### config.mk
export PLATFORM = asap7
export DESIGN_NAME = zrle_encoder_flat
export DESIGN_NICKNAME = d
export VERILOG_FILES = /design/src/rtl/ebpc_pkg.sv /design/src/rtl/zrle_encoder_if.sv /design/src/rtl/fifo_slice.sv /design/src/rtl/zrle_encoder.sv /design/src/flat_wrapper.sv
export SDC_FILE = /design/constraint.sdc
export NUM_CORES = 1
export LEC_CHECK = 0
export BUFFER_PORTS_ARGS = -buffer_cell BUFx2_ASAP7_75t_R
export CORE_MARGIN = 1
export CORE_UTILIZATION = 55
export CORNER = TC
export DETAILED_ROUTE_END_ITERATION = 8
export PLACE_DENSITY = 0.79
export SLEW_MARGIN = 20
export SYNTH_ARGS = -nofsm -noshare
export SYNTH_HDL_FRONTEND = slang
export SYNTH_HIERARCHICAL = 1
export SYNTH_MINIMUM_KEEP_SIZE = 0
export SYNTH_SLANG_ARGS = --single-unit
export TNS_END_PERCENT = 100
### constraint.sdc
# times in ps, capacitances in fF
create_clock -name clk_i -period 290 [get_ports clk_i]
set_input_delay 29 -clock clk_i [delete_from_list [all_inputs] [get_ports clk_i]]
set_output_delay 29 -clock clk_i [all_outputs]
set_load 5 [all_outputs]
### src/rtl/ebpc_pkg.sv
`default_nettype none
// ============================================================================
// Module      : ebpc_pkg
// Description : Shared types for the zero run-length encoder: FSM state enum,
//               output code struct and code-building helpers.
// Revision    : 1.0 - initial release
// ============================================================================
package ebpc_pkg;

    // Struct fields are sized for the widest supported configuration
    // (DATA_W, RUN_W <= 31); the encoder exposes only the low CODE_W/LEN_W bits.
    localparam int unsigned ZRLE_CODE_W_MAX = 32;
    localparam int unsigned ZRLE_LEN_W_MAX  = 6;

    typedef enum logic [1:0] {
        ST_IDLE  = 2'd0,
        ST_RUN   = 2'd1,
        ST_SPLIT = 2'd2
    } zrle_state_t;

    typedef struct packed {
        logic [ZRLE_CODE_W_MAX-1:0] code;
        logic [ZRLE_LEN_W_MAX-1:0]  len;
        logic                       last;
    } zrle_out_t;

    function automatic zrle_out_t zrle_value_code(
        input logic [ZRLE_CODE_W_MAX-1:0] value,
        input int unsigned                data_w,
        input logic                       last
    );
        zrle_out_t                  r;
        logic [ZRLE_CODE_W_MAX-1:0] one;
        one    = {{(ZRLE_CODE_W_MAX-1){1'b0}}, 1'b1};
        r.code = value | (one << data_w);
        r.len  = ZRLE_LEN_W_MAX'(data_w + 1);
        r.last = last;
        return r;
    endfunction

    // run_m1 is the run length minus one; the leading '0' flag is implicit.
    function automatic zrle_out_t zrle_run_code(
        input logic [ZRLE_CODE_W_MAX-1:0] run_m1,
        input int unsigned                run_w,
        input logic                       last
    );
        zrle_out_t r;
        r.code = run_m1;
        r.len  = ZRLE_LEN_W_MAX'(run_w + 1);
        r.last = last;
        return r;
    endfunction

endpackage
`default_nettype wire

### src/rtl/zrle_encoder_if.sv
`default_nettype none
// ============================================================================
// Module      : zrle_encoder_if
// Description : Symbol-in / code-out handshake bundle of the ZRLE encoder.
// Revision    : 1.0 - initial release
// ============================================================================
interface zrle_encoder_if #(
    parameter int unsigned DATA_W = 8,
    parameter int unsigned RUN_W  = 4
);
    localparam int unsigned CODE_W = ((DATA_W > RUN_W) ? DATA_W : RUN_W) + 1;
    localparam int unsigned LEN_W  = $clog2(CODE_W + 1);

    logic [DATA_W-1:0] data_i;
    logic              last_i;
    logic              vld_i;
    logic              rdy_o;
    logic [CODE_W-1:0] code_o;
    logic [LEN_W-1:0]  len_o;
    logic              last_o;
    logic              vld_o;
    logic              rdy_i;

    modport master (
        output data_i, last_i, vld_i, rdy_i,
        input  rdy_o, code_o, len_o, last_o, vld_o
    );

    modport slave (
        input  data_i, last_i, vld_i, rdy_i,
        output rdy_o, code_o, len_o, last_o, vld_o
    );
endinterface
`default_nettype wire

### src/rtl/fifo_slice.sv
`default_nettype none
// ============================================================================
// Module      : fifo_slice
// Description : Single-entry registered valid/ready slot; accepts a new item
//               in the same cycle the held one drains.
// Revision    : 1.0 - initial release
// ============================================================================
module fifo_slice #(
    parameter type T = logic
) (
    input  logic clk_i,
    input  logic rst_ni,
    input  logic valid_i,
    input  T     data_i,
    output logic ready_o,
    output logic valid_o,
    output T     data_o,
    input  logic ready_i
);
    logic r_valid;
    T     r_data;

    assign ready_o = !r_valid || ready_i;
    assign valid_o = r_valid;
    assign data_o  = r_data;

    always_ff @(posedge clk_i or negedge rst_ni) begin
        if (!rst_ni) begin
            r_valid <= 1'b0;
            r_data  <= '0;
        end else if (valid_i && ready_o) begin
            r_valid <= 1'b1;
            r_data  <= data_i;
        end else if (ready_i) begin
            r_valid <= 1'b0;
        end
    end
endmodule
`default_nettype wire

### src/rtl/zrle_encoder.sv
`default_nettype none
// ============================================================================
// Module      : zrle_encoder
// Description : Zero run-length encoder; nonzero symbols become {1,v}, zero
//               runs become {0,n-1}, delivered through a one-entry output slot.
// Revision    : 1.0 - initial release
// ============================================================================
module zrle_encoder
    import ebpc_pkg::*;
#(
    parameter int unsigned DATA_W = 8,
    parameter int unsigned RUN_W  = 4
) (
    input  logic           clk_i,
    input  logic           rst_ni,
    zrle_encoder_if.slave  bus
);
    localparam int unsigned CODE_W  = ((DATA_W > RUN_W) ? DATA_W : RUN_W) + 1;
    localparam int unsigned LEN_W   = $clog2(CODE_W + 1);
    localparam int unsigned MAX_RUN = 2 ** RUN_W;

    zrle_state_t       r_state;
    logic [RUN_W-1:0]  r_cnt;
    logic [DATA_W-1:0] r_pend_data;
    logic              r_pend_last;

    logic      w_out_free;
    logic      w_accept;
    logic      w_zero;
    logic      w_run_full;
    logic      w_emit;
    zrle_out_t w_emit_code;
    logic      w_slot_vld;
    zrle_out_t w_slot;

    logic [RUN_W:0]                w_cnt_inc;
    logic [ZRLE_CODE_W_MAX-1:0]    w_data_ext;
    logic [ZRLE_CODE_W_MAX-1:0]    w_pend_ext;
    logic [ZRLE_CODE_W_MAX-1:0]    w_cnt_ext;
    logic [ZRLE_CODE_W_MAX-1:0]    w_cnt_dec_ext;

    assign bus.rdy_o = w_out_free && (r_state != ST_SPLIT);
    assign w_accept  = bus.vld_i && bus.rdy_o;
    assign w_zero    = (bus.data_i == '0);

    assign w_cnt_inc     = {1'b0, r_cnt} + {{RUN_W{1'b0}}, 1'b1};
    assign w_run_full    = (w_cnt_inc == (RUN_W+1)'(MAX_RUN));
    assign w_data_ext    = ZRLE_CODE_W_MAX'(bus.data_i);
    assign w_pend_ext    = ZRLE_CODE_W_MAX'(r_pend_data);
    assign w_cnt_ext     = ZRLE_CODE_W_MAX'(r_cnt);
    assign w_cnt_dec_ext = ZRLE_CODE_W_MAX'(r_cnt - RUN_W'(1));

    // A run of n is coded as n-1, so run(cnt+1) carries r_cnt directly.
    always_comb begin
        w_emit      = 1'b0;
        w_emit_code = '0;
        case (r_state)
            ST_IDLE: begin
                if (w_accept) begin
                    if (!w_zero) begin
                        w_emit      = 1'b1;
                        w_emit_code = zrle_value_code(w_data_ext, DATA_W, bus.last_i);
                    end else if (bus.last_i) begin
                        w_emit      = 1'b1;
                        w_emit_code = zrle_run_code('0, RUN_W, 1'b1);
                    end
                end
            end
            ST_RUN: begin
                if (w_accept) begin
                    if (!w_zero) begin
                        w_emit      = 1'b1;
                        w_emit_code = zrle_run_code(w_cnt_dec_ext, RUN_W, 1'b0);
                    end else if (w_run_full || bus.last_i) begin
                        w_emit      = 1'b1;
                        w_emit_code = zrle_run_code(w_cnt_ext, RUN_W, bus.last_i);
                    end
                end
            end
            ST_SPLIT: begin
                if (w_out_free) begin
                    w_emit      = 1'b1;
                    w_emit_code = zrle_value_code(w_pend_ext, DATA_W, r_pend_last);
                end
            end
            default: ;
        endcase
    end

    always_ff @(posedge clk_i or negedge rst_ni) begin
        if (!rst_ni) begin
            r_state     <= ST_IDLE;
            r_cnt       <= '0;
            r_pend_data <= '0;
            r_pend_last <= 1'b0;
        end else begin
            case (r_state)
                ST_IDLE: begin
                    if (w_accept && w_zero && !bus.last_i) begin
                        r_cnt   <= RUN_W'(1);
                        r_state <= ST_RUN;
                    end
                end
                ST_RUN: begin
                    if (w_accept) begin
                        if (!w_zero) begin
                            r_pend_data <= bus.data_i;
                            r_pend_last <= bus.last_i;
                            r_cnt       <= '0;
                            r_state     <= ST_SPLIT;
                        end else if (w_run_full || bus.last_i) begin
                            r_cnt   <= '0;
                            r_state <= ST_IDLE;
                        end else begin
                            r_cnt <= w_cnt_inc[RUN_W-1:0];
                        end
                    end
                end
                ST_SPLIT: begin
                    if (w_out_free) begin
                        r_state <= ST_IDLE;
                    end
                end
                default: r_state <= ST_IDLE;
            endcase
        end
    end

    fifo_slice #(
        .T (zrle_out_t)
    ) u_slot (
        .clk_i   (clk_i),
        .rst_ni  (rst_ni),
        .valid_i (w_emit),
        .data_i  (w_emit_code),
        .ready_o (w_out_free),
        .valid_o (w_slot_vld),
        .data_o  (w_slot),
        .ready_i (bus.rdy_i)
    );

    assign bus.vld_o  = w_slot_vld;
    assign bus.code_o = w_slot.code[CODE_W-1:0];
    assign bus.len_o  = w_slot.len[LEN_W-1:0];
    assign bus.last_o = w_slot.last;

    // Upper struct bits are always zero for this configuration.
    generate
        if (CODE_W < ZRLE_CODE_W_MAX) begin : g_code_pad
            logic w_unused_code;
            assign w_unused_code = ^w_slot.code[ZRLE_CODE_W_MAX-1:CODE_W];
        end
        if (LEN_W < ZRLE_LEN_W_MAX) begin : g_len_pad
            logic w_unused_len;
            assign w_unused_len = ^w_slot.len[ZRLE_LEN_W_MAX-1:LEN_W];
        end
    endgenerate
endmodule
`default_nettype wire

### src/flat_wrapper.sv
// flat-port wrapper written by rule: the top's interface ports become plain ports
module zrle_encoder_flat import ebpc_pkg::*;
#(
    parameter int unsigned DATA_W = 8,
    parameter int unsigned RUN_W  = 4
)
  (clk_i, rst_ni, bus_data_i, bus_last_i, bus_vld_i, bus_rdy_i, bus_rdy_o, bus_code_o, bus_len_o, bus_last_o, bus_vld_o);
  zrle_encoder_if #(.DATA_W(DATA_W), .RUN_W(RUN_W)) bus_i ();
  input  logic clk_i;
  input  logic rst_ni;
  input wire logic [$bits(bus_i.data_i)-1:0] bus_data_i;
  input wire logic [$bits(bus_i.last_i)-1:0] bus_last_i;
  input wire logic [$bits(bus_i.vld_i)-1:0] bus_vld_i;
  input wire logic [$bits(bus_i.rdy_i)-1:0] bus_rdy_i;
  output wire logic [$bits(bus_i.rdy_o)-1:0] bus_rdy_o;
  output wire logic [$bits(bus_i.code_o)-1:0] bus_code_o;
  output wire logic [$bits(bus_i.len_o)-1:0] bus_len_o;
  output wire logic [$bits(bus_i.last_o)-1:0] bus_last_o;
  output wire logic [$bits(bus_i.vld_o)-1:0] bus_vld_o;
  assign bus_i.data_i = bus_data_i;
  assign bus_i.last_i = bus_last_i;
  assign bus_i.vld_i = bus_vld_i;
  assign bus_i.rdy_i = bus_rdy_i;
  assign bus_rdy_o = bus_i.rdy_o;
  assign bus_code_o = bus_i.code_o;
  assign bus_len_o = bus_i.len_o;
  assign bus_last_o = bus_i.last_o;
  assign bus_vld_o = bus_i.vld_o;
  zrle_encoder #(.DATA_W(DATA_W), .RUN_W(RUN_W)) u_core (.clk_i(clk_i), .rst_ni(rst_ni), .bus(bus_i));
endmodule
# ---- Yosys cells after proc, flatten, opt, wreduce, memory -nomap -nowiden
# Cells that the tools add are included.
dict set report totals {
  reg_bits 30
  in_bits 13
  output_inout_bits 16
  word_cells 64
}
dict set report op_classes {
  n_addsub 2
  n_eq_ne 8
  n_mux 29
  bitwise 1
  n_reduce_logical 16
}
# operator count
set op_table {}
lappend op_table {{16-bit two-way mux} 5}
lappend op_table {{16-bit case mux with 3 select lines} 1}
lappend op_table {{4-bit two-way mux} 5}
lappend op_table {{11-bit two-way mux} 1}
lappend op_table {{2-bit two-way mux} 5}
lappend op_table {{1-bit two-way mux} 9}
lappend op_table {{8-bit zero test} 1}
lappend op_table {{4-bit case mux with 2 select lines} 1}
lappend op_table {{2-bit case mux with 3 select lines} 1}
lappend op_table {{3-bit AND reduction} 2}
lappend op_table {{4-bit by 1-bit adder with 5-bit output (second input constant)} 1}
lappend op_table {{5-bit == test (second input constant)} 1}
lappend op_table {{1-bit logical AND} 5}
lappend op_table {{4-bit by 1-bit subtractor with 5-bit output (second input constant)} 1}
lappend op_table {{2-bit by 1-bit inequality test with 1-bit output (second input constant)} 2}
lappend op_table {{2-bit inequality test (second input constant)} 2}
lappend op_table {{4-bit AND reduction} 1}
lappend op_table {{2-bit nonzero test} 2}
lappend op_table {{3-bit inequality test (second input constant)} 1}
lappend op_table {{1-bit case mux with 3 select lines} 1}
lappend op_table {{2-bit by 1-bit == test with 1-bit output (second input constant)} 1}
lappend op_table {{2-bit == test (second input constant)} 1}
lappend op_table {{1-bit zero test} 2}
lappend op_table {{2-bit zero test} 1}
lappend op_table {{2 further kinds} 3}

# ---- Logic depth before layout (Yosys ltp)
# Gate-level depths: netlist of the first run.
dict set report logic_depth {
  word_depth 9
  depth_mapped 11
  ltp_nobuf 7
}

# ---- By module
# The synthesis of the first run kept the hierarchy.
# mod instances cells_per_inst area_each_um2
set modules_own_cells {}
lappend modules_own_cells {fifo_slice 1 180 26.798}
lappend modules_own_cells {zrle_encoder 1 120 15.688}

# ---- Worst setup path before layout of the first run
# OpenSTA, ideal clock, no wires.
dict set report synth_timing {
  path_type {register to register}
  start {register u_core.u_slot.r_valid, in the netlist u_core/u_slot/valid_o}
  end {register u_core.u_slot.r_data (netlist bit u_core/u_slot/data_o[11])}
  setup_time_ps 8.7
  arrival_ps 327.6
  slack_ps -46.3
  path_stages_with_launch 11
  n_path_buf 3
  synth_period_minus_slack_ps 336.3
  cell_sequence {DFFASRHQNx1 OR2x2 BUFx3 AND3x1 BUFx3 AND2x4 AND3x1 BUFx6f AO221x2 OA211x2 AO21x1}
}
# item line_no
set synth_lines {}
lappend synth_lines {{start, declared} fifo_slice.sv:20} ;# logic r_valid;
lappend synth_lines {{start signal, assigned} fifo_slice.sv:29} ;# r_valid <= 1'b0;
lappend synth_lines {{start signal, assigned} fifo_slice.sv:32} ;# r_valid <= 1'b1;
lappend synth_lines {{start signal, assigned} fifo_slice.sv:35} ;# r_valid <= 1'b0;
lappend synth_lines {{end signal, assigned} fifo_slice.sv:33} ;# r_data <= data_i;
lappend synth_lines {{end, declared} fifo_slice.sv:21} ;# T r_data;

==> impl_metrics.prom, run 1 <==
# TYPE chip_impl_metric gauge
chip_impl_info{name="outcome",value="complete, no violations"} 1
chip_impl_metric{name="sequentialPowerShare",unit="%"} 39.2
chip_impl_metric{name="route.vias.total",unit=""} 2001
chip_impl_metric{name="maximum_clock_frequency",unit="GHz"} 3.510
chip_impl_metric{name="crit_required",unit="ps"} 336
chip_impl_metric{name="synthCells",unit=""} 196
chip_impl_metric{name="grt.total_usage",unit="%"} 8.140
chip_impl_metric{name="wirelength",unit="um"} 484
chip_impl_metric{name="tritoncts_num_sinks",unit=""} 30
chip_impl_metric{name="start_util",unit="%"} 57.01
chip_impl_metric{name="grt_pass1_vias",unit=""} 1866
chip_impl_info{name="crit_path_start_kind",value="flop"} 1
chip_impl_metric{name="switch_share",unit="%"} 33.86
chip_impl_metric{name="floorplan.die.height",unit="um"} 8.926
chip_impl_metric{name="cp.arrival",unit="ps"} 331
chip_impl_info{name="timing.critical_path.slowest_stage_cell",value="DFFASRHQNx1_ASAP7_75t_R"} 1
chip_impl_metric{name="detail_route.drc_violations",unit=""} 0
chip_impl_metric{name="period_share",unit="%"} 98.23
chip_impl_metric{name="drt-wirelength-per-cell",unit="um"} 1.532
chip_impl_metric{name="syn_avg_cell_area",unit="um^2"} 0.1346
chip_impl_info{name="rsz0062_at_grt",value="false"} 1
chip_impl_metric{name="synth_warnings",unit=""} 34
chip_impl_metric{name="layout-area-overhead-vs-synth",unit="%"} 23.87
chip_impl_metric{name="routabilityCongestion",unit=""} 0.5203
chip_impl_metric{name="power.ir.vdd_worst",unit="uV"} 1753
chip_impl_metric{name="worst_path_largest_cell_delay",unit="ps"} 66
chip_impl_metric{name="netlist_area",unit="um^2"} 26.39
chip_impl_metric{name="final-max-slew-violation-count",unit=""} 0
chip_impl_info{name="setup.worst_path.class",value="flop to flop"} 1
chip_impl_metric{name="i_o_pins",unit=""} 29
chip_impl_metric{name="clk_latency",unit="ps"} 51
chip_impl_metric{name="drt_first_pass_iters",unit=""} 3
chip_impl_metric{name="setup_violations",unit=""} 0
chip_impl_metric{name="period_needed",unit="ps"} 284.9
chip_impl_metric{name="worst_pin_slew",unit="ps"} 128.9
chip_impl_metric{name="detail_route.iter0.violations",unit=""} 32
chip_impl_metric{name="powerDensity",unit="nW/um^2"} 8630
chip_impl_metric{name="grt_start_max_net_pins",unit=""} 31
chip_impl_metric{name="cts-htree-levels",unit=""} 2
chip_impl_metric{name="path_max_fanout",unit=""} 7
chip_impl_info{name="hp-class",value="input pin to flop"} 1
chip_impl_metric{name="power_frac_comb",unit="%"} 28.4
chip_impl_metric{name="final_hold_viol_count",unit=""} 0
chip_impl_metric{name="max_cap_viol_count",unit=""} 0
chip_impl_metric{name="p_int",unit="mW"} 0.1866
chip_impl_metric{name="ant_nets",unit=""} 0
chip_impl_metric{name="slew_headroom",unit="%"} 59.73
chip_impl_metric{name="nNetsFinal",unit=""} 278
chip_impl_metric{name="cell_area_after_placement",unit="um^2"} 30.90
chip_impl_info{name="root_buffer",value="BUFx2_ASAP7_75t_R"} 1
chip_impl_metric{name="port_buffers",unit=""} 28
chip_impl_info{name="tritoncts_clock_tree",value="built"} 1
chip_impl_metric{name="clock_power_share",unit="%"} 32.4
chip_impl_metric{name="num_rows",unit=""} 25
chip_impl_metric{name="grt_overflow_total",unit=""} 0
chip_impl_metric{name="power",unit="mW"} 0.2821
chip_impl_metric{name="final_cell_area",unit="um^2"} 32.69
chip_impl_metric{name="cellLeakagePower",unit="nW"} 26.73
chip_impl_info{name="cp_cell_sequence",value="OR2x2 > AND3x2 > AND2x4 > AND3x4 > AO221x2 > OA211x2 > AO21x1"} 1
chip_impl_info{name="setup.worst_path.end_class",value="flop"} 1
chip_impl_metric{name="global_route_wire_length_before_repair",unit="um"} 820
chip_impl_metric{name="core_area",unit="um^2"} 46.29
chip_impl_metric{name="layout_utilization",unit="%"} 70.61
chip_impl_metric{name="diodes",unit=""} 0
chip_impl_metric{name="fin_ws",unit="ps"} 5.123
chip_impl_metric{name="clock_path_buffers",unit=""} 2
chip_impl_metric{name="clock_skew",unit="ps"} 4.868
chip_impl_metric{name="netSwitchingPower",unit="mW"} 0.09551
chip_impl_metric{name="hpwl_reported_at_the_end_of_detailed_placement",unit="um"} 363.5
chip_impl_metric{name="drive_above_1_share",unit="%"} 38.35
chip_impl_metric{name="dieArea",unit="um^2"} 79.67
chip_impl_metric{name="pre_cts_ws",unit="ps"} -3.087
chip_impl_metric{name="chipWidth",unit="um"} 8.926
chip_impl_metric{name="clkSlewWorstSetupHoldPaths",unit="ps"} 30
chip_impl_metric{name="tritoncts.num_buffers",unit=""} 5
chip_impl_metric{name="viasPerCell",unit=""} 6.332
[state kept, by name (all words and copies together), names as in the netlist]
name and cells:
u_core/u_slot/data_o 14, u_core/r_pend_data 8, u_core/r_cnt 4, u_core/r_state 2, u_core/r_pend_last 1, u_core/u_slot/valid_o 1
[critical path, delay by kind of cell, from the launching register on]
| family | cells | cell delay, ps |
|---|---|---|
| simple gates | 4 | 119 |
| compound gates | 3 | 95 |
| flops | 1 | 66 |
[through the flow]
step,hold slack (ps),instances,setup TNS [ps]
2_1_floorplan,7.837,224,-186.6
3_3_place_gp,54.34,298,-0.9771
3_5_place_dp,54.78,298,-4.279
4_1_cts,3.424,315,0
5_1_grt,1.210,316,0
6_report,4.159,316,0
[layout by cell type (no fill, tap or decap), types with 3 or more instances in the layout]
master,instances
AO21x1_ASAP7_75t_R,31
AO221x2_ASAP7_75t_R,5
AO32x1_ASAP7_75t_R,4
AND3x1_ASAP7_75t_R,3
TIEHIx1_ASAP7_75t_R,30
NAND2x1_ASAP7_75t_R,3
BUFx3_ASAP7_75t_R,15
NOR2x1_ASAP7_75t_R,12
OA211x2_ASAP7_75t_R,15
AND2x2_ASAP7_75t_R,4
OAI21x1_ASAP7_75t_R,5
DFFASRHQNx1_ASAP7_75t_R,30
INVx1_ASAP7_75t_R,33
BUFx2_ASAP7_75t_R,41
[worst paths after layout]
kind	start	to	slack, ps	cells past startpoint
worst max-delay path	u_core/u_slot/valid_o	u_core/u_slot/data_o[14]	5	7
worst min-delay path	bus_last_i	u_core/r_pend_last	4	2
worst max register to register	u_core/u_slot/valid_o	u_core/u_slot/data_o[14]	5	7
worst min register to register	u_core/u_slot/data_o[0]	u_core/u_slot/data_o[0]	69	2
max in group asynchronous	rst_ni	u_core/u_slot/data_o[14]	248	2
min in group asynchronous	rst_ni	u_core/r_pend_data[1]	9	2
[area by class of cell]
cell class                      instances  area [um^2]
Clock buffer                            7       0.7727
Clock inverter                          1      0.07290
Fill cell                             258        13.60
Inverter                               33        1.443
Multi-Input combinational cell        111        11.98
Sequential cell                        30        11.37
Tap cell                               50        1.458
Tie cell                               31        1.356
Timing Repair Buffer                   53        4.228
[what timing repair did]
| action | 4_1_cts | 5_1_grt |
|---|---|---|
| endpoints found under the hold margin | 37 | 0 |
| pin swaps | 0 | 1 |
| endpoints found under the setup margin | 5 | 11 |
| setup buffers | 1 | 1 |
| hold buffers | 8 | 0 |
| resized for setup | 1 | 2 |
[metal layers]
metal	GRT usage (%)	wire (um)
M2	17.47	169
M3	16.48	240
M4	3.358	58
M5	2.363	16
M6	0	0
M7	0	0
[power by group through the flow]
| stage | Combinational (mW) | Sequential (mW) | Clock, mW |
|---|---|---|---|
| global placement | 0.0760 | 0.114 | 0 |
| detailed placement | 0.0765 | 0.114 | 0 |
| global route | 0.0840 | 0.111 | 0.0965 |
| floorplan | 0.0592 | 0.114 | 0 |
| CTS | 0.0794 | 0.111 | 0.0925 |
| finish | 0.0800 | 0.111 | 0.0914 |
Note: power is estimated with default switching activity, not from simulation.
==> run 2, diff against run 1 <==
- CELL_PAD_IN_SITES_DETAIL_PLACEMENT: default -> 0
- CELL_PAD_IN_SITES_GLOBAL_PLACEMENT: default -> 1
- CORE_UTILIZATION: 55 -> 44
- PLACE_DENSITY: 0.79 -> default
- PLACE_DENSITY_LB_ADDON: default -> 0.1
==> run 2 against run 1 <==
Net effect: sequential cell count unchanged; critical path type unchanged; design area increased by 2.4%; core utilization down 13 points; critical path depth stayed put; critical endpoint unchanged; non-clock buffer count up 5; register-to-register slack better by 3 ps.
==> impl_metrics.prom, run 2 (synthesis results as in run 1) <==
# TYPE chip_impl_metric gauge
chip_impl_metric{name="dp.cells",unit=""} 306
chip_impl_metric{name="max_reg_flops",unit=""} 14
chip_impl_metric{name="drive_above_1_share",unit="%"} 39.85
chip_impl_metric{name="final_hold_viol_count",unit=""} 0
chip_impl_info{name="timing.hold.worst.start",value="bus_last_i"} 1
chip_impl_metric{name="multiInputGateArea",unit="um^2"} 12.09
chip_impl_metric{name="slew_headroom",unit="%"} 59.76
chip_impl_metric{name="diodes",unit=""} 0
chip_impl_metric{name="cp.arrival",unit="ps"} 328
chip_impl_metric{name="grt_pass1_vias",unit=""} 1828
chip_impl_info{name="root_buffer",value="BUFx2_ASAP7_75t_R"} 1
chip_impl_info{name="rsz0062_at_grt",value="false"} 1
chip_impl_metric{name="seq_area",unit="um^2"} 11.37
chip_impl_metric{name="stdcell_count",unit=""} 327
chip_impl_metric{name="cts-htree-levels",unit=""} 2
chip_impl_metric{name="grt_overflow_total",unit=""} 0
chip_impl_info{name="hp-class",value="input pin to flop"} 1
chip_impl_metric{name="global_route_wire_length_before_repair",unit="um"} 849
chip_impl_metric{name="setup_violations",unit=""} 0
chip_impl_metric{name="i_o_pins",unit=""} 29
chip_impl_metric{name="ant_nets",unit=""} 0
chip_impl_info{name="most-common-layout-cells",value="BUFx2_ASAP7_75t_R, INVx1_ASAP7_75t_R, AO21x1_ASAP7_75t_R"} 1
chip_impl_metric{name="final.fill_count",unit=""} 327
chip_impl_metric{name="route.vias.total",unit=""} 2000
chip_impl_metric{name="power.ir.vdd_worst",unit="uV"} 1833
chip_impl_metric{name="drt-wirelength-per-cell",unit="um"} 1.609
chip_impl_metric{name="detail_route.iter0.violations",unit=""} 63
chip_impl_metric{name="cellLeakagePower",unit="nW"} 27.85
chip_impl_metric{name="maximum_clock_frequency",unit="GHz"} 3.544
chip_impl_metric{name="clock_skew",unit="ps"} 4.040
chip_impl_metric{name="worst_pin_slew",unit="ps"} 128.8
chip_impl_metric{name="nNetsFinal",unit=""} 283
chip_impl_metric{name="grt.total_usage",unit="%"} 6.933
chip_impl_info{name="tritoncts_clock_tree",value="built"} 1
chip_impl_metric{name="final_cell_area",unit="um^2"} 33.46
chip_impl_metric{name="start_util",unit="%"} 45.52
chip_impl_info{name="setup.worst_path.class",value="flop to flop"} 1
chip_impl_metric{name="viasPerCell",unit=""} 6.116
chip_impl_info{name="crit_start",value="u_core/u_slot/valid_o"} 1
chip_impl_info{name="crit_path_start_kind",value="flop"} 1
chip_impl_metric{name="num_rows",unit=""} 28
chip_impl_info{name="outcome",value="complete, no violations"} 1
chip_impl_metric{name="powerDensity",unit="nW/um^2"} 8375
chip_impl_metric{name="tritoncts_num_sinks",unit=""} 30
chip_impl_metric{name="cell_area_after_placement",unit="um^2"} 31.30
chip_impl_metric{name="detail_route.drc_violations",unit=""} 0
chip_impl_metric{name="tns",unit="ps"} 0
chip_impl_metric{name="dieArea",unit="um^2"} 94.95
chip_impl_metric{name="hpwl_reported_at_the_end_of_detailed_placement",unit="um"} 395.3
chip_impl_metric{name="wirelength",unit="um"} 526
chip_impl_metric{name="routabilityCongestion",unit=""} 0.5664
chip_impl_metric{name="clk_latency",unit="ps"} 49
chip_impl_metric{name="core_area",unit="um^2"} 57.97
chip_impl_metric{name="port_buffers",unit=""} 28
chip_impl_info{name="final_common_cell",value="BUFx2_ASAP7_75t_R"} 1
chip_impl_metric{name="period_needed",unit="ps"} 282.2
chip_impl_metric{name="floorplan.die.height",unit="um"} 9.744
chip_impl_metric{name="final-max-slew-violation-count",unit=""} 0
chip_impl_info{name="setup.worst_path.end_class",value="flop"} 1
chip_impl_info{name="critical_path.reg2reg.startpoint",value="u_core/u_slot/valid_o"} 1
chip_impl_metric{name="clock_path_buffers",unit=""} 2
chip_impl_metric{name="power",unit="mW"} 0.2802
chip_impl_metric{name="chipWidth",unit="um"} 9.744
chip_impl_metric{name="layout_utilization",unit="%"} 57.72
chip_impl_metric{name="layout-area-overhead-vs-synth",unit="%"} 26.79
chip_impl_metric{name="path_max_fanout",unit=""} 6
chip_impl_metric{name="period_share",unit="%"} 97.30
chip_impl_metric{name="clkSlewWorstSetupHoldPaths",unit="ps"} 29
chip_impl_metric{name="tritoncts.num_buffers",unit=""} 5
chip_impl_metric{name="max_cap_viol_count",unit=""} 0
chip_impl_metric{name="crit_required",unit="ps"} 336
chip_impl_metric{name="grt_start_max_net_pins",unit=""} 31
chip_impl_metric{name="drt_first_pass_iters",unit=""} 5
==> run 2: changes by cell type in the layout (fill, tap and decap cells not counted), sizes merged <==
cell,change
INV,-1
BUF,+6
==> run 2: cell type report <==
cell class,instances,share of cell area [%]
Clock buffer,8,2.440
Inverter,33,4.357
Multi-Input combinational cell,111,36.12
Sequential cell,30,33.99
Tap cell,56,4.880
Tie cell,31,4.052
Timing Repair Buffer,58,14.16
==> run 2: path summary, 6_finish.rpt <==
check                      cells after the start                        to  slack (ps)
max                                            7  u_core/u_slot/data_o[14]           8
max in group asynchronous                      2  u_core/u_slot/data_o[13]         248
max reg2reg                                    7  u_core/u_slot/data_o[14]           8
min                                            2        u_core/r_pend_last           5
min reg2reg                                    2   u_core/u_slot/data_o[0]          68
min in group asynchronous                      2           u_core/r_cnt[1]          12
==> run 2: worst max-delay path: stages (launching register included) <==
cell and delay [ps]:
DFFASRHQNx1_ASAP7_75t_R 66, OR2x2_ASAP7_75t_R 34, AND3x4_ASAP7_75t_R 31, AND2x4_ASAP7_75t_R 23, AND3x4_ASAP7_75t_R 29, AO221x2_ASAP7_75t_R 37, OA211x2_ASAP7_75t_R 35, AO21x1_ASAP7_75t_R 22
==> run 2: metrics by stage <==
step | worst slack (ps) | hold WS (ps)
finish | 7.836 | 5.324
detailed placement | -11.24 | 56.07
global placement | -10.54 | 54.80
floorplan | -31.94 | 7.837
CTS | 7.490 | 2.560
global route | 1.223 | 2.207
==> run 2: report_power, final <==
part | internal, mW | switching, mW | leakage [nW]
Combinational | 0.0337 | 0.0480 | 21.7
Clock | 0.0467 | 0.0411 | 0.955
Sequential | 0.107 | 0.00415 | 5.20
Total | 0.187 | 0.0933 | 27.9
==> run 2: timing repair <==
item,CTS,global route
hold buffers,7,0
setup buffers,4,2
pin swaps,1,2
resized for setup,2,3
endpoints found under the setup margin,8,9
endpoints found under the hold margin,36,0
==> run 2: layer usage <==
layer	up-vias	global-route usage (%)	wire length [um]
M5	0	2.551	20
M1	787	-	-
M2	1085	15.13	206
M6	0	0	0
M3	105	13.92	258
M7	-	0	0
M4	23	2.151	40
==> run 3, diff against run 2 <==
- CORE_UTILIZATION: 44 -> 45
- CTS_BUF_LIST: default -> BUFx8_ASAP7_75t_R
- CTS_CLUSTER_DIAMETER: default -> 20
==> run 3 against run 2 <==
Net effect: fmax increased by 0.87%; count of clock-buffer cells in the layout decreased by 2; sequential power about the same; routed wire length decreased by 7.2%; critical path depth unchanged; design area decreased by 1.5%; clock power increased by 30%; sequential cell count unchanged; core utilization decreased by 0.45 points; die area decreased by 1.8%; highest routed layer unchanged.
==> impl_metrics.prom, run 3 (synthesis results as in run 1) <==
# TYPE chip_impl_metric gauge
chip_impl_info{name="crit_path_start_kind",value="flop"} 1
chip_impl_metric{name="ant_nets",unit=""} 0
chip_impl_info{name="rsz0062_at_grt",value="false"} 1
chip_impl_info{name="most-common-layout-cells",value="INVx1_ASAP7_75t_R, AO21x1_ASAP7_75t_R, DFFASRHQNx1_ASAP7_75t_R, TIEHIx1_ASAP7_75t_R, BUFx2_ASAP7_75t_R"} 1
chip_impl_metric{name="drive_above_1_share",unit="%"} 37.40
chip_impl_metric{name="clkSlewWorstSetupHoldPaths",unit="ps"} 14
chip_impl_metric{name="routabilityCongestion",unit=""} 0.5569
chip_impl_metric{name="cell_area_after_placement",unit="um^2"} 31.62
chip_impl_metric{name="slew_headroom",unit="%"} 60.36
chip_impl_metric{name="final.fill_count",unit=""} 312
chip_impl_metric{name="grt.total_usage",unit="%"} 7.084
chip_impl_metric{name="chipWidth",unit="um"} 9.657
chip_impl_info{name="outcome",value="complete, no violations"} 1
chip_impl_metric{name="dp.cells",unit=""} 309
chip_impl_metric{name="clk_latency",unit="ps"} 46
chip_impl_metric{name="grt_start_max_net_pins",unit=""} 31
chip_impl_metric{name="layout_utilization",unit="%"} 57.27
chip_impl_metric{name="powerDensity",unit="nW/um^2"} 9257
chip_impl_metric{name="core_area",unit="um^2"} 57.56
chip_impl_metric{name="holdBufCountCts",unit=""} 0
chip_impl_metric{name="i_o_pins",unit=""} 29
chip_impl_metric{name="cts-htree-levels",unit=""} 2
chip_impl_metric{name="max_cap_viol_count",unit=""} 0
chip_impl_metric{name="holdWs",unit="ps"} 3.303
chip_impl_info{name="root_buffer",value="BUFx8_ASAP7_75t_R"} 1
chip_impl_metric{name="grt_overflow_total",unit=""} 0
chip_impl_metric{name="maximum_clock_frequency",unit="GHz"} 3.575
chip_impl_metric{name="setup_violations",unit=""} 0
chip_impl_metric{name="floorplan.die.height",unit="um"} 9.657
chip_impl_info{name="tritoncts_clock_tree",value="built"} 1
chip_impl_metric{name="nNetsFinal",unit=""} 274
chip_impl_metric{name="detail_route.drc_violations",unit=""} 0
chip_impl_metric{name="power.ir.vdd_worst",unit="uV"} 2385
chip_impl_metric{name="max_reg_flops",unit=""} 14
chip_impl_metric{name="detail_route.iter0.violations",unit=""} 54
chip_impl_metric{name="path_max_fanout",unit=""} 3
chip_impl_info{name="hp-class",value="input pin to asynchronous set/reset pin"} 1
chip_impl_metric{name="num_rows",unit=""} 28
chip_impl_metric{name="drt_first_pass_iters",unit=""} 4
chip_impl_metric{name="diodes",unit=""} 0
chip_impl_metric{name="dieArea",unit="um^2"} 93.26
chip_impl_metric{name="drt-wirelength-per-cell",unit="um"} 1.535
chip_impl_metric{name="global_route_wire_length_before_repair",unit="um"} 817
chip_impl_metric{name="stdcell_count",unit=""} 318
chip_impl_metric{name="period_share",unit="%"} 96.46
chip_impl_metric{name="final_cell_area",unit="um^2"} 32.97
chip_impl_metric{name="grt_pass1_vias",unit=""} 1859
chip_impl_metric{name="hpwl_reported_at_the_end_of_detailed_placement",unit="um"} 377.2
chip_impl_metric{name="final-max-slew-violation-count",unit=""} 0
chip_impl_metric{name="period_needed",unit="ps"} 279.7
chip_impl_metric{name="layout-area-overhead-vs-synth",unit="%"} 24.92
chip_impl_info{name="setup.worst_path.class",value="flop to flop"} 1
chip_impl_metric{name="cp.arrival",unit="ps"} 321
chip_impl_metric{name="final_hold_viol_count",unit=""} 0
chip_impl_info{name="setup.worst_path.end_class",value="flop"} 1
chip_impl_metric{name="clock_skew",unit="ps"} 1.629
chip_impl_metric{name="worst_pin_slew",unit="ps"} 126.8
chip_impl_metric{name="route.vias.total",unit=""} 1942
chip_impl_metric{name="wirelength",unit="um"} 488
chip_impl_metric{name="port_buffers",unit=""} 28
chip_impl_metric{name="cellLeakagePower",unit="nW"} 27.60
chip_impl_metric{name="start_util",unit="%"} 45.85
chip_impl_metric{name="tritoncts.num_buffers",unit=""} 5
chip_impl_metric{name="crit_required",unit="ps"} 331
chip_impl_info{name="final_common_cell",value="INVx1_ASAP7_75t_R"} 1
chip_impl_metric{name="viasPerCell",unit=""} 6.107
chip_impl_metric{name="clock_path_buffers",unit=""} 2
chip_impl_metric{name="tritoncts_num_sinks",unit=""} 30
[run 3: timing repair]
| item | in CTS | in global routing |
|---|---|---|
| setup buffers | 1 | 0 |
| gates resized for setup | 0 | 3 |
| endpoints found under the setup margin | 7 | 14 |
[run 3: per-stage QoR]
stage	worst slack, ps	TNS (ps)	power, mW
detailed placement	-10.61	-105.8	0.1920
floorplan	-31.94	-186.6	0.1732
CTS	1.582	0	0.3073
finish	10.26	0	0.3051
global placement	-5.822	-38.05	0.1918
global route	3.085	0	0.3163
[run 3: area by class of cell]
type	instances	area [um^2]	share of cell area, %
multi-input combinational	111	11.90	36.09
sequential	30	11.37	34.50
timing repair buffer	49	4.112	12.47
tap	56	1.633	4.954
inverter	33	1.443	4.379
tie	31	1.356	4.113
clock buffer	6	1.050	3.184
clock inverter	2	0.1021	0.3096
[run 3: worst max-delay path, cell delays in order, from the launching register on]
cell and delay [ps]:
DFFASRHQNx1_ASAP7_75t_R 59, OR4x1_ASAP7_75t_R 31, AOI211x1_ASAP7_75t_R 32, AO21x1_ASAP7_75t_R 29
AO21x1_ASAP7_75t_R 21, AO222x2_ASAP7_75t_R 42, OA211x2_ASAP7_75t_R 36, AO21x1_ASAP7_75t_R 22
[run 3: per-layer routing]
metal / global-route usage [%] / routed length (um)
M2: 16.20 / 201
M6: 0 / 0
M5: 2.271 / 15
M7: 0 / 0
M4: 2.585 / 37
M3: 13.65 / 234
[run 3: final timing paths]
path,end,cells after the start,slack [ps],from
max,u_core/u_slot/data_o[9],7,10,u_core/r_cnt[2]
min,u_core/u_slot/data_o[14],1,3,rst_ni
max reg2reg,u_core/u_slot/data_o[9],7,10,u_core/r_cnt[2]
min reg2reg,u_core/u_slot/data_o[12],2,70,u_core/u_slot/data_o[12]
max in group asynchronous,u_core/r_cnt[3],1,260,rst_ni
min in group clk_i,u_core/r_pend_data[2],2,7,bus_data_i[2]
[run 3: report_power, final]
| group | leakage, nW | switching [mW] | internal [mW] |
|---|---|---|---|
| sequential | 5.20 | 0.00409 | 0.108 |
| combinational | 20.9 | 0.0471 | 0.0318 |
| clock | 1.51 | 0.0430 | 0.0714 |
